==> src/rtl/hex_display_arbiter.sv <==
// Round-robin arbiter that shares one 16-bit hex display among N_REQ requesters.
// A granted requester keeps the display for HOLD_CYCLES cycles; force_en overrides arbitration.
module hex_display_arbiter #(
  parameter int N_REQ = 4,
  parameter int HOLD_CYCLES = 50000000,
  localparam int OW = (N_REQ > 2) ? $clog2(N_REQ) : 1
) (
  input  logic                  clk,
  input  logic                  reset,
  input  logic [N_REQ-1:0]      req,
  input  logic [16*N_REQ-1:0]   req_data,
  input  logic                  force_en,
  input  logic [OW-1:0]         force_sel,
  output logic [N_REQ-1:0]      grant,
  output logic [OW-1:0]         disp_owner,
  output logic                  disp_valid,
  output logic [15:0]           disp_data
);

  localparam int CW = (HOLD_CYCLES > 1) ? $clog2(HOLD_CYCLES) : 1;
  localparam logic [CW-1:0]    HOLD_LOAD = CW'(HOLD_CYCLES - 1);
  localparam logic [OW:0]      N_REQ_W   = (OW+1)'(N_REQ);
  localparam logic [N_REQ-1:0] ONE       = N_REQ'(1);

  typedef enum logic [1:0] {IDLE, HOLD, OPEN, FORCE} state_t;

  state_t             state_reg;
  logic [N_REQ-1:0]   grant_reg;
  logic [OW-1:0]      owner_reg;
  logic               valid_reg;
  logic [15:0]        data_reg;
  logic [CW-1:0]      count_reg;
  logic [OW-1:0]      last_reg;

  logic [15:0]        data_arr [N_REQ];
  logic [OW-1:0]      force_idx;
  logic [OW-1:0]      pick_all;
  logic [OW-1:0]      pick_other;
  logic [N_REQ-1:0]   other;

  generate
    for (genvar gi = 0; gi < N_REQ; gi++) begin : g_unpack
      assign data_arr[gi] = req_data[16*gi +: 16];
    end
  endgenerate

  // First set bit of mask, scanning upward from the requester after last.
  function automatic logic [OW-1:0] rr_pick(input logic [N_REQ-1:0] mask,
                                            input logic [OW-1:0] last);
    logic [OW-1:0] win;
    logic          found;
    int            idx;
    win   = '0;
    found = 1'b0;
    for (int k = 1; k <= N_REQ; k++) begin
      idx = (int'(last) + k) % N_REQ;
      if (!found && mask[idx]) begin
        win   = OW'(idx);
        found = 1'b1;
      end
    end
    return win;
  endfunction

  assign force_idx  = ({1'b0, force_sel} < N_REQ_W) ? force_sel : '0;
  assign other      = req & ~grant_reg;
  assign pick_all   = rr_pick(req, last_reg);
  assign pick_other = rr_pick(other, last_reg);

  always_ff @(posedge clk) begin
    if (reset) begin
      state_reg <= IDLE;
      grant_reg <= '0;
      owner_reg <= '0;
      valid_reg <= 1'b0;
      data_reg  <= '0;
      count_reg <= '0;
      last_reg  <= OW'(N_REQ - 1);
    end else if (force_en) begin
      // Forcing never advances the round-robin pointer.
      state_reg <= FORCE;
      grant_reg <= ONE << force_idx;
      owner_reg <= force_idx;
      valid_reg <= 1'b1;
      data_reg  <= data_arr[force_idx];
    end else begin
      unique case (state_reg)
        IDLE: begin
          if (|req) begin
            state_reg <= HOLD;
            grant_reg <= ONE << pick_all;
            owner_reg <= pick_all;
            valid_reg <= 1'b1;
            data_reg  <= data_arr[pick_all];
            count_reg <= HOLD_LOAD;
            last_reg  <= pick_all;
          end
        end
        HOLD: begin
          if (req[owner_reg]) data_reg <= data_arr[owner_reg];
          if (count_reg == '0) state_reg <= OPEN;
          else                 count_reg <= count_reg - CW'(1);
        end
        OPEN: begin
          if (|other) begin
            state_reg <= HOLD;
            grant_reg <= ONE << pick_other;
            owner_reg <= pick_other;
            valid_reg <= 1'b1;
            data_reg  <= data_arr[pick_other];
            count_reg <= HOLD_LOAD;
            last_reg  <= pick_other;
          end else if (req[owner_reg]) begin
            data_reg <= data_arr[owner_reg];
          end else begin
            state_reg <= IDLE;
            grant_reg <= '0;
            valid_reg <= 1'b0;
          end
        end
        FORCE: begin
          state_reg <= IDLE;
          grant_reg <= '0;
          valid_reg <= 1'b0;
        end
        default: state_reg <= IDLE;
      endcase
    end
  end

  assign grant      = grant_reg;
  assign disp_owner = owner_reg;
  assign disp_valid = valid_reg;
  assign disp_data  = data_reg;

endmodule
==> config.mk <==
export PLATFORM = ihp-sg13g2
export DESIGN_NAME = hex_display_arbiter
export DESIGN_NICKNAME = d
export VERILOG_FILES = /design/src/rtl/hex_display_arbiter.sv
export SDC_FILE = /design/constraint.sdc
export NUM_CORES = 1
export LEC_CHECK = 0
export ABC_AREA = 1
export BUFFER_PORTS_ARGS = -buffer_cell sg13g2_buf_2
export CAP_MARGIN = 20
export CORE_MARGIN = 17
export CORE_UTILIZATION = 40
export CTS_BUF_LIST = sg13g2_buf_16
export DETAILED_ROUTE_END_ITERATION = 10
export GPL_ROUTABILITY_DRIVEN = 0
export GPL_TIMING_DRIVEN = 1
export SLEW_MARGIN = 20
export SYNTH_ARGS = -nofsm -noshare
export SYNTH_HDL_FRONTEND = slang
export SYNTH_SLANG_ARGS = --single-unit
==> constraint.sdc <==
create_clock -name clk -period 5.2 [get_ports clk]
set_input_delay 0.52 -clock clk [delete_from_list [all_inputs] [get_ports clk]]
set_output_delay 0.52 -clock clk [all_outputs]
set_load 0.005 [all_outputs]
; ---- Yosys cells after proc, flatten, opt, wreduce, memory -nomap -nowiden
; Cells that the tools add are included.
[word_totals]
ff_bits = 53
inputBits = 73
output_inout_bits = 23
wordCells = 157
[op_classes]
n_addsub = 5
n_lt_le_gt_ge = 9
n_eq_ne = 10
shift = 3
muxes = 81
bitwise_logic = 11
reduce_logical = 31
[ops]
columns = cell, n
row1 = 16-bit 2-to-1 mux, 12
row2 = 16-bit binary-select mux with 2-bit select, 4
row3 = 26-bit 2-to-1 mux, 3
row4 = 26-bit one-hot mux with 3 select lines, 1
row5 = 16-bit one-hot mux with 3 select lines, 1
row6 = 2-bit 2-to-1 mux, 16
row7 = 1-bit 2-to-1 mux, 27
row8 = 26-bit logical NOT, 1
row9 = 26-bit by 1-bit subtractor with 26-bit output (second input constant), 1
row10 = 1-bit binary-select mux with 2-bit select, 9
row11 = 3-bit by 4-bit less-than comparator with 1-bit output (second input constant), 4
row12 = 4-bit 2-to-1 mux, 4
row13 = 3-bit greater-or-equal comparator (second input constant), 4
row14 = 2-bit inverter with 3-bit output, 4
row15 = 4-bit one-hot mux with 3 select lines, 1
row16 = 1-bit by 2-bit << shifter with 4-bit output (first input constant), 3
row17 = 3-bit != test (second input constant), 3
row18 = 3-bit AND reduction, 3
row19 = 2-bit one-hot mux with 4 select lines, 1
row20 = 4-bit nonzero test, 2
row21 = 2-bit OR reduction, 4
row22 = 4-bit OR reduction, 2
row23 = 1-bit logical AND, 6
row24 = 1-bit logical NOT, 6
row25 = 19 further kinds, 28

; ---- Depth between registers and ports, before layout
; Gate-level depths: netlist (run 1).
[logic_depth]
word_depth = 23
depth_mapped = 21
mapped_depth_nobuf = 18

; ---- Worst setup path before layout (run 1)
; Ideal clock, no wire load.
[synth_timing]
kind = in2reg
start = in req[1]
end = reg grant_reg[0] (netlist: grant[0])
setup_ps = 126
arrival_time_ps = 1899
t_required_ps = 5074
slack_ps = 3175
path_stages = 18
path_buffers = 1
cell_sequence = inv_1 nor2_1 nand2_1 o21ai_1 nand2_1 nand2_1 inv_1 nand2_1 nand2b_1 nand2_1 nor3_1 buf_1 nand2_1 o21ai_1 nand2_1 nand2_1 nand2_1 a21oi_1
[synth_between]
elab_chain_len = 18
elab_cells_between_ends = 64
cone_classes = 2 x eq/ne / 2 x shift / 44 x mux / 1 x bitwise / 15 x reduce/logical
[synth_rtl]
columns = element, line_no
row1 = "start, declared", 10  ; input logic [N_REQ-1:0] req,
row2 = 4-bit bitwise AND, 66  ; assign other = req & ~grant_reg;
row3 = 1-bit binary-select mux with 2-bit select, 57  ; if (!found && mask[idx]) begin
row4 = 1-bit 2-to-1 mux (not written as such) (2 in a row), 57
row5 = 1-bit 2-to-1 mux, 57
row6 = 1-bit logical NOT, 57
row7 = 1-bit logical AND, 57
row8 = 1-bit 2-to-1 mux, 57
row9 = 1-bit logical NOT, 57
row10 = 1-bit logical AND, 57
row11 = 1-bit 2-to-1 mux, 57
row12 = 1-bit logical NOT, 57
row13 = 1-bit logical AND, 57
row14 = 2-bit 2-to-1 mux, 57
row15 = 1-bit by 2-bit << shifter with 4-bit output, 107  ; grant_reg <= ONE << pick_other;
row16 = 4-bit 2-to-1 mux, 105  ; if (|other) begin
row17 = 4-bit one-hot mux with 3 select lines, 87  ; unique case (state_reg)
row18 = 4-bit 2-to-1 mux, 79  ; end else if (force_en) begin
row19 = "end signal, assigned", 82  ; grant_reg <= ONE << force_idx;
row20 = "end signal, assigned", 91  ; grant_reg <= ONE << pick_all;
row21 = "end signal, assigned", 107
row22 = "end, declared", 28  ; logic [N_REQ-1:0] grant_reg;
; Several ways; a longest one is shown, not always the timed one. The select of a mux whose other input is x is not followed.
; A chain may end at the register's enable or synchronous reset.

; ---- Worst setup path in the final report (run 1)
[layout_timing]
start = in req[2]
end = reg data_reg[0] (netlist: disp_data[0])
[layout_between]
elab_chain_len = 21
elab_cells_between_ends = 70
cone_classes = 1 x eq/ne / 51 x mux / 3 x bitwise / 15 x reduce/logical
[layout_rtl]
columns = element, line_no
row1 = 4-bit bitwise AND, 66
row2 = 1-bit binary-select mux with 2-bit select, 57
row3 = 1-bit 2-to-1 mux (not written as such) (2 in a row), 57
row4 = 1-bit 2-to-1 mux, 57
row5 = 1-bit logical NOT, 57
row6 = 1-bit logical AND, 57
row7 = 1-bit 2-to-1 mux, 57
row8 = 1-bit logical NOT, 57
row9 = (+3 left out), n/a
row10 = 1-bit logical AND, 57
row11 = 2-bit 2-to-1 mux, 57
row12 = 2-bit inverter with 3-bit output (not written as such), 110  ; data_reg <= data_arr[pick_other];
row13 = 16-bit binary-select mux with 2-bit select, 110
row14 = 16-bit 2-to-1 mux (not written as such) (2 in a row), 110
row15 = 16-bit 2-to-1 mux, 105
row16 = 16-bit one-hot mux with 3 select lines, 87
row17 = 16-bit 2-to-1 mux, 79
row18 = "end signal, assigned", 85  ; data_reg <= data_arr[force_idx];
row19 = "end signal, assigned", 110
row20 = "end signal, assigned", 114  ; data_reg <= data_arr[owner_reg];
row21 = "end, declared", 31  ; logic [15:0] data_reg;
; Several ways; a longest one is shown, not always the timed one. The select of a mux whose other input is x is not followed.

==> results of run 1 <==
cell type report:
cell class | instances | area, sq um | area share [%]
Timing Repair Buffer | 188 | 1540 | 11.9
Multi-Input combinational cell | 882 | 7380 | 57.0
Clock inverter | 3 | 16.3 | 0.126
Tie cell | 53 | 385 | 2.97
Clock buffer | 9 | 408 | 3.15
Inverter | 114 | 621 | 4.79
Sequential cell | 53 | 2600 | 20.1
metrics by stage:
step / hold WS, ns / area [sq um] / total power, W / util (%)
2_1_floorplan: 0.287 / 11600 / 0.00111 / -
3_3_place_gp: 0.296 / 12500 / 0.00130 / 46.0
3_5_place_dp: 0.296 / 12500 / 0.00131 / 46.0
4_1_cts: 0.303 / 12900 / 0.00170 / 47.5
5_1_grt: 0.328 / 12900 / 0.00181 / 47.5
6_report: 0.301 / 12900 / 0.00170 / 47.5
power groups by stage:
stage               registers [W]  logic, W  clock network [W]
floorplan                0.000638  0.000471                  0
global placement         0.000646  0.000653                  0
detailed placement       0.000646  0.000660                  0
CTS                      0.000642  0.000663           0.000398
global route             0.000647  0.000756           0.000410
finish                   0.000642  0.000672           0.000388
path summary, 6_finish.rpt:
check                            startpoint      endpoint  slack, ns  depth (start not counted)
worst max-delay path                 req[2]  disp_data[0]       2.57                         20
worst min-delay path             disp_valid    disp_valid       0.30                          2
worst max register to register  last_reg[0]  disp_data[0]       2.61                         19
worst min register to register   disp_valid    disp_valid       0.30                          2
logic make-up after synthesis:
kind of cell    synth area share, %
simple gates                   45.2
compound gates                 19.2
buf+inv                        11.4
flops                          23.1
xor+xnor                      0.644
mux                           0.483
other cells                  0.0644
cells in the mapped netlist, types with 4 or more instances:
cell type	number	area, sq um
nand3_1	85	771
nor3_1	33	299
nor2b_1	60	544
nand2_1	269	1950
nor2_1	149	1080
nand2b_1	8	72.6
a21oi_1	148	1340
xnor2_1	5	72.6
o21ai_1	84	762
and2_1	4	36.3
dfrbpq_1	53	2600
nand2_2	21	229
buf_1	68	494
inv_1	114	621
a22oi_1	4	43.4
worst max-delay path: stages:
cell and delay, ns:
buf_2 0.06, inv_1 0.09, nor2_1 0.08, nand2_1 0.04, o21ai_1 0.09, o21ai_1 0.19
nand3_1 0.15, nand2_1 0.18, buf_1 0.19, buf_1 0.18, buf_1 0.20, buf_1 0.23
nand3_1 0.12, nand2_1 0.06, nand2_1 0.05, nand2_1 0.04, nor2_1 0.04, nand2_1 0.04
nand2_1 0.05, a21oi_1 0.06
per-layer routing:
layer   global-route usage, %  up-vias
Metal1                      -     3929
Metal2                   23.0     3318
Metal3                   15.9      223
Metal4                  0.195        2
Metal5                      0        -
==> key figures, run 1 <==
Status
  • Outcome: complete, no violations

Clock network
  • CTS Buffer Depth: 2
  • CTS resizes: 0
  • Clk Latency, worst-skew pair: 0.17 ns
  • Htree depth: 3
  • Clk sinks: 53
  • Worst-path clk slew: 0.03 ns
  • CTS tree: built
  • Clock Tree Root: buf_16
  • Setup Fix Bufs, Post-CTS: 0
  • CTS Hold Buffers Added: 0
  • Number of buffers created by CTS: 9

Floorplan
  • Initial Utilization: 41.4%
  • N_taps: 0
  • Std cell rows: 43
  • Die W: 202 microns
  • Die Footprint: 40700 sq um
  • Die Ht: 202 microns
  • Core region area: 27200 sq um
  • # IOs: 96

Logic synthesis
  • Synth warn: 1
  • Post-synthesis sequential area ratio: 23.1%
  • Synthesized instance count: 1125
  • Yosys reg bits: 53
  • Synth Area per Inst: 10.0 sq um
  • Unique masters post-synth: 26
  • Prevailing post-synth register cell: dfrbpq_1
  • Post-Syn Area: 11300 sq um

Placement
  • Hpwl dp: 23.8 mm
  • Setup Slack @ Placement: 2.45 ns
  • PortBufs: 95
  • Placed cells: 1290

Cells and area
  • Fill cells: 1835
  • Post-Layout Cell Count: 1302
  • Max reg flops: 26
  • Most frequent cells in the layout: nand2_1 (269), nor2_1 (149), a21oi_1 (148), inv_1 (117), buf_2 (95)
  • Leading cell type in the layout, fill and taps excluded: nand2_1
  • P&R area growth vs syn: 14.9%
  • Nets: 1374
  • Ant. Diodes: 0
  • Share of layout cells above drive strength 1: 9.98%

Detailed routing
  • WL Metal3: 13.9 mm
  • Post-route DRC: 0
  • Vias: 7472
  • DR vias/cell: 5.74
  • 1st-iter DRT viols: 432
  • Total wire length: 29.6 mm
  • Wire per inst: 22.7 microns
  • Metal2 wire length: 14.4 mm
  • Initial DRT Pass Iterations: 4
  • Antenna Nets Post-Route: 0
  • Max Used Layer: Metal5
  • DR WL Metal4: 1.28 mm

GRT
  • Grt total ovfl: 0
  • Vias in the first global route: 7295
  • First-pass GRT wire length: 46.4 mm
  • GR Util All Layers: 9.57%
  • Largest net degree at the start of global routing: 9
  • Initial antenna violation count: 0

STA
  • Max-fanout violation count: 0
  • FMAX: 0.380 GHz
  • Pin slew with the least headroom to its limit: 0.454 ns
  • Relative slew slack: 81.9%
  • TNS Setup: 0 ns
  • Post-layout min period: 2.63 ns
  • Final count of pins violating max slew: 0
  • Setup Skew: 0.00502 ns
  • Unrepaired setup endpoints after global routing: no
  • Finish-stage setup viols: 0
  • Final worst setup slack: 2.57 ns
  • Fin crit share: 50.6%
  • Endpoints failing hold: 0

Power and ir drop
  • Internal Power: 0.00110 W
  • VDD IR max: 3440 uV
  • Part of the power in registers: 37.7%
  • LEAKAGE: 918 nW
  • Net Sw Power: 0.000597 W
  • Clock Power Share: 22.8%
  • Power per Cell Area: 131 nW/um^2
  • Logic pwr share: 39.5%
  • Sw frac: 35.1%

Run
  • Maxcap violations: 0

Setup path
  • Largest fanout on the critical path: 8
  • Critical Path AT: 2.67 ns
  • Critical Path RT: 5.24 ns
  • CP endpoint kind: flip-flop
  • CP Launch Type: primary input
  • Worst Setup Path Type: in2reg

Hold path
  • HP Class: reg2reg
Note: power is estimated with default switching activity, not from simulation.
==> inputs of run 2 (changes only) <==
clock period = 2.2 ns   (was 5.2 ns; I/O delays follow)
==> run 2 against run 1 <==
  * Sequential cell count is the same
  * Critical endpoint is now disp_data[15]
  * Highest routed layer unchanged
  * Sequential share of layout area shrank 0.32 points
  * Final cell count grew 1.5%
  * Critical path depth shrank 3
==> key figures, run 2 (synthesis gave the netlist of run 1 again) <==
Floorplan
  • Std cell rows: 43 (unchanged)
  • # IOs: 96 (unchanged)
  • N_taps: 0 (unchanged)
  • Initial Utilization: 41.4% (unchanged)
  • Die W: 202 microns (unchanged)
  • Die Ht: 202 microns (unchanged)
  • Die Footprint: 40700 sq um (unchanged)
  • Core region area: 27200 sq um (unchanged)

Hold path
  • Hold Path End: disp_data[0]
  • HP Class: in2reg
  • Hold Path Stages: 2 (unchanged)
  • Critical hold path startpoint: reset

STA
  • Final count of pins violating max slew: 0 (unchanged)
  • Endpoints failing hold: 0 (unchanged)
  • Pin slew with the least headroom to its limit: 0.416 ns (-0.0383 ns)
  • Unrepaired setup endpoints after global routing: no
  • Finish-stage setup viols: 0 (unchanged)
  • Max-fanout violation count: 0 (unchanged)
  • FMAX: 0.502 GHz
  • TNS Setup: 0 ns (unchanged)
  • Post-layout min period: 1.99 ns
  • Relative slew slack: 83.4% (+1.5 points)
  • Fin crit share: 90.5%
  • Setup Skew: 0.00404 ns (-0.000981 ns)

Power and ir drop
  • Power, Total: 0.00407 W (+140%)
  • LEAKAGE: 919 nW (+0.11%)
  • Power per Cell Area: 310 nW/um^2 (+140%)
  • VDD IR max: 13900 uV (+300%)

GRT
  • Initial antenna violation count: 0 (unchanged)
  • Vias in the first global route: 7381 (+1.2%)
  • GR Util All Layers: 9.56% (-0.012 points)
  • First-pass GRT wire length: 46.3 mm (-0.23%)
  • Largest net degree at the start of global routing: 9 (unchanged)
  • Grt total ovfl: 0 (unchanged)

Cells and area
  • Leading cell type in the layout, fill and taps excluded: nand2_1
  • Fill cells: 1778 (-3.1%)
  • Reg area: 2600 sq um (unchanged)
  • Nets: 1393 (+1.4%)
  • Ant. Diodes: 0 (unchanged)
  • Area of the multi-input gates: 7390 sq um (+0.12%)
  • Most frequent cells in the layout: nand2_1 (268), nor2_1 (149), a21oi_1 (148), inv_1 (117), buf_2 (105)
  • P&R area growth vs syn: 16.8%
  • Max reg flops: 26 (unchanged)
  • Share of layout cells above drive strength 1: 11.2% (+1.2 points)

Clock network
  • Htree depth: 3 (unchanged)
  • Clk Latency, worst-skew pair: 0.17 ns (about the same)
  • CTS Buffer Depth: 2 (unchanged)
  • Worst-path clk slew: 0.03 ns (about the same)
  • CTS tree: built
  • Number of buffers created by CTS: 9 (unchanged)
  • Clk sinks: 53 (unchanged)
  • Clock Tree Root: buf_16

Detailed routing
  • Wire per inst: 22.4 microns (-1.2%)
  • Total wire length: 29.6 mm (+0.26%)
  • 1st-iter DRT viols: 404 (-6.5%)
  • Initial DRT Pass Iterations: 5 (+1)
  • Metal2 wire length: 14.5 mm (+0.64%)
  • DR WL Metal4: 1.39 mm (+8.7%)
  • Antenna Nets Post-Route: 0 (unchanged)
  • Vias: 7587 (+1.5%)
  • Post-route DRC: 0 (unchanged)
  • WL Metal3: 13.7 mm (-1.4%)
  • DR vias/cell: 5.74 (about the same)

Setup path
  • Origin of the critical flop-to-flop path: last_reg[0]
  • Setup slack, reg-to-reg: 0.21 ns (-2.40 ns)
  • Critical Path RT: 2.24 ns (-3.00 ns)
  • Worst Setup Path Type: reg2reg
  • Critical Path AT: 2.03 ns (-0.64 ns)
  • Largest stage delay, worst path: 0.26 ns (+0.03 ns)
  • Slowest-stage cell, CP: dfrbpq_1
  • Reg2reg end: disp_data[15]
  • CP Launch Type: flip-flop
  • Crit path top cell by count: nand2_1
  • Worst reg2reg path depth: 17 (-2)
  • Largest fanout on the critical path: 8 (unchanged)
  • CP Buf/Inv Count: 2 (-4)
  • CP endpoint kind: flip-flop
  • Worst path top cell family by delay: simple AND/OR/NAND/NOR gates
  • CP Cell Sequence: xnor2_1, inv_1, nand2_1, nand2_1, nor2_1, nand2b_1, nand2_1, nand2_1, nand2b_2, buf_2, nor2b_1, nor2_1, nand2_1, nand2_1, nand2_1, nand2_1, a21oi_1

Status
  • Outcome: complete, no violations

Placement
  • Hpwl dp: 23.9 mm (+0.78%)
  • PortBufs: 95 (unchanged)

Run
  • Maxcap violations: 0 (unchanged)
==> run 2: cell types whose count changed in the layout (fill, tap and decap cells not counted), sizes merged <==
cell / previous run / this run
buf: 197 / 216
==> run 2: power by group <==
| part | switching [W] | internal (W) | total, W |
|---|---|---|---|
| registers | 0.0000605 | 0.00146 | 0.00152 |
| logic | 0.00105 | 0.000595 | 0.00164 |
| clock network | 0.000312 | 0.000599 | 0.000912 |
==> run 2: final cells by class <==
| cell class | instances | area share, % |
|---|---|---|
| multi-input cells | 882 | 56.2 |
| flip-flops and latches | 53 | 19.7 |
| repair buffers | 207 | 13.2 |
| inverters | 114 | 4.72 |
| clock buffers | 9 | 3.10 |
| tie cells | 53 | 2.92 |
| clock inverters | 3 | 0.124 |
==> run 2: timing repair <==
action | CTS | global route
setup buffers | 0 | 8
hold buffers | 0 | 0
resized for setup | 0 | 2
setup endpoints to repair | 0 | 34
==> run 2: metrics by stage <==
| stage | cells | area (sq um) | hold slack (ns) | setup WS (ns) | utilization [%] |
|---|---|---|---|---|---|
| 2_1_floorplan | 1177 | 11600 | 0.287 | 0.282 | - |
| 3_3_place_gp | 1301 | 12700 | 0.296 | 0.221 | 46.5 |
| 3_5_place_dp | 1301 | 12700 | 0.302 | 0.109 | 46.5 |
| 4_1_cts | 1313 | 13100 | 0.246 | 0.0975 | 48.0 |
| 5_1_grt | 1321 | 13200 | 0.261 | 0.00335 | 48.3 |
| 6_report | 1321 | 13200 | 0.261 | 0.209 | 48.3 |
==> run 2: how the worst max path moves through the flow <==
stage               slack [ns]    startpoint             to  cells past startpoint
finish                    0.21   last_reg[0]  disp_data[15]                     17
global route             0.003  count_reg[0]   count_reg[4]                     14
CTS                        0.1  count_reg[0]   count_reg[8]                     13
detailed placement        0.11  count_reg[0]   count_reg[5]                     13
global placement          0.22  count_reg[0]   count_reg[6]                     13
floorplan                 0.28  count_reg[0]  count_reg[19]                     15
==> run 2: per-layer routing <==
layer	part of all wire (%)	vias up	GRT usage, %
Metal1	-	3977	-
Metal2	49	3361	22.9
Metal3	46	239	16.0
Metal4	4.7	10	0.130
Metal5	0.28	-	0
==> inputs of run 3 (changes only) <==
ABC_AREA = unset   (was 1)
CTS_CLUSTER_DIAMETER = 200   (was unset)
PLACE_DENSITY = 0.69   (was unset)
==> run 3 against run 2 <==
  * Sequential cell count is the same
  * Sequential power down 3%
  * Setup slack improved by 0.17 ns
  * Routed wire length down 21%
  * Critical path depth is 9 lower
  * Final area is 16% lower
  * First-iteration DRC count down 9.4%
  * Die area shrank 14%
  * Largest power group is now registers
==> key figures, run 3 <==
Status
  • Outcome: complete, no violations

Logic synthesis
  • Multiplexer share of the synthesized area: 26.1% (+26 points)
  • Post-synthesis sequential area ratio: 27.5% (+4.4 points)
  • Post-synthesis simple-gate area fraction: 19.8% (-25 points)
  • Xor/xnor share of the synthesized area: 0% (-0.64 points)
  • Prevailing post-synth register cell: dfrbpq_1
  • Synth Area per Inst: 15.8 sq um (+57%)
  • Synth warn: 1 (unchanged)
  • Post-Syn Area: 9450 sq um (-16%)
  • Synth top cells by count: nand2_1 (56), o21ai_1 (56), dfrbpq_1 (53)
  • Combinational family with the most area after synthesis: multiplexers
  • Leading area contributor after synthesis: dfrbpq_1
  • Compound-Gate Fraction of Synth Area: 19.0% (-0.19 points)
  • Synth top area cells: dfrbpq_1 (27%), mux4_1 (20%), mux2_1 (6.3%)
  • Unique masters post-synth: 34 (+31%)
  • Synthesized instance count: 599 (-47%)
  • Yosys reg bits: 53 (unchanged)
  • Share of the synthesized area in the top cell type: 27.5% (+4.4 points)

Floorplan
  • Die W: 188 microns (-7.0%)
  • # IOs: 96 (unchanged)
  • Die Ht: 188 microns (-7.0%)
  • Std cell rows: 40 (-7.0%)
  • Die Footprint: 35200 sq um (-14%)
  • N_taps: 0 (unchanged)
  • Core region area: 23200 sq um (-15%)
  • Initial Utilization: 40.8% (-0.57 points)

Clock network
  • Setup Fix Bufs, Post-CTS: 0 (unchanged)
  • Clk Latency, worst-skew pair: 0.16 ns (about the same)
  • Number of buffers created by CTS: 9 (unchanged)
  • CTS tree: built
  • CTS Buffer Depth: 2 (unchanged)
  • CTS Hold Buffers Added: 0 (unchanged)
  • Clock Tree Root: buf_16
  • Clk sinks: 53 (unchanged)
  • Worst-path clk slew: 0.03 ns (about the same)
  • Htree depth: 3 (unchanged)
  • CTS resizes: 0 (unchanged)

STA
  • Finish-stage setup viols: 0 (unchanged)
  • Endpoints failing hold: 0 (unchanged)
  • Pin slew with the least headroom to its limit: 0.471 ns (+0.0548 ns)
  • Post-layout min period: 1.83 ns (-0.165 ns)
  • Final worst setup slack: 0.375 ns (+0.165 ns)
  • Relative slew slack: 81.2% (-2.2 points)
  • Fin crit share: 83.0% (-7.5 points)
  • TNS Setup: 0 ns (unchanged)
  • FMAX: 0.548 GHz (+9.1%)
  • Unrepaired setup endpoints after global routing: no
  • Max-fanout violation count: 0 (unchanged)
  • Final count of pins violating max slew: 0 (unchanged)
  • Setup Skew: 0.00198 ns (-0.00206 ns)

Detailed routing
  • Antenna Nets Post-Route: 0 (unchanged)
  • Vias: 5418 (-29%)
  • Max Used Layer: Metal4
  • DR WL Metal4: 1.04 mm (-25%)
  • DR vias/cell: 7.06 (+23%)
  • Post-route DRC: 0 (unchanged)
  • Total wire length: 23.6 mm (-21%)
  • Initial DRT Pass Iterations: 5 (unchanged)
  • Metal2 wire length: 11.6 mm (-20%)
  • 1st-iter DRT viols: 366 (-9.4%)
  • Wire per inst: 30.7 microns (+37%)
  • WL Metal3: 10.9 mm (-21%)

Power and ir drop
  • Power per Cell Area: 303 nW/um^2 (-2.2%)
  • LEAKAGE: 813 nW (-12%)
  • Power, Total: 0.00335 W (-18%)
  • VDD IR max: 3430 uV (-75%)

Setup path
  • CP Launch Type: flip-flop
  • CP endpoint kind: flip-flop
  • Critical Path RT: 2.23 ns (about the same)
  • Critical Path AT: 1.85 ns (-0.18 ns)
  • Worst Setup Path Type: reg2reg
  • Largest fanout on the critical path: 8 (unchanged)

GRT
  • Initial antenna violation count: 0 (unchanged)
  • First-pass GRT wire length: 36.8 mm (-20%)
  • Grt total ovfl: 0 (unchanged)
  • Vias in the first global route: 5588 (-24%)
  • Largest net degree at the start of global routing: 9 (unchanged)
  • GR Util All Layers: 8.80% (-0.76 points)

Cells and area
  • P&R area growth vs syn: 17.2%
  • Ant. Diodes: 0 (unchanged)
  • Most frequent cells in the layout: buf_2 (97), buf_1 (69), nand2_1 (56), o21ai_1 (56)
  • Leading cell type in the layout, fill and taps excluded: buf_2
  • Max reg flops: 26 (unchanged)
  • Share of layout cells above drive strength 1: 15.1% (+3.9 points)
  • Nets: 839 (-40%)

Run
  • Maxcap violations: 0 (unchanged)

Placement
  • Setup Slack @ Placement: 0.402 ns (+0.293 ns)
  • PortBufs: 95 (unchanged)
  • Hpwl dp: 18.8 mm (-21%)

Hold path
  • HP Class: in2reg
run 3: area by class of cell:
cell class	count	area, sq um
fill	1384	12100
multi-input combinational	461	6130
sequential	53	2600
timing repair buffer	168	1420
clock buffer	9	408
tie	53	385
inverter	20	109
clock inverter	3	16.3
run 3: worst max-delay path: stages, from the launching register on:
cell      delay, ns
dfrbpq_1       0.22
nor4_2         0.18
nand3b_1       0.23
or4_1          0.27
o21ai_1        0.26
nand2_2        0.18
buf_1          0.18
o21ai_1        0.08
a221oi_1       0.09
run 3: worst paths after layout:
kind	from	endpoint	slack (ns)	cells past startpoint
hold reg to reg	disp_valid	disp_valid	0.30	2
setup reg to reg	count_reg[14]	count_reg[19]	0.37	8
hold / removal	reset	disp_data[12]	0.20	2
setup / recovery	count_reg[14]	count_reg[19]	0.37	8
run 3: kinds of logic (layout without fill, tap and decap cells):
kind of cell    count (synthesis)  after routing
compound gates                170            170
buf+inv                        84            200
flops                          53             53
mux                            82             82
other cells                     1             53
simple gates                  209            209
run 3: power breakdown:
group / internal (W) / switching, W
Sequential: 0.00142 / 0.0000668
Clock: 0.000599 / 0.000292
Combinational: 0.000493 / 0.000484
run 3: metrics by stage:
step	utilization, %	instance area [sq um]	hold WS [ns]	instances
4_1_cts	47.8	11100	0.187	767
3_5_place_dp	46.0	10600	0.297	755
5_1_grt	47.8	11100	0.198	767
2_1_floorplan	-	9820	0.274	651
6_report	47.8	11100	0.202	767
3_3_place_gp	46.0	10600	0.290	755
run 3: layer usage:
metal   vias to the layer above  track usage (%)
Metal5                        -                0
Metal4                        0            0.265
Metal3                      202             14.2
Metal2                     2579             21.7
Metal1                     2637                -
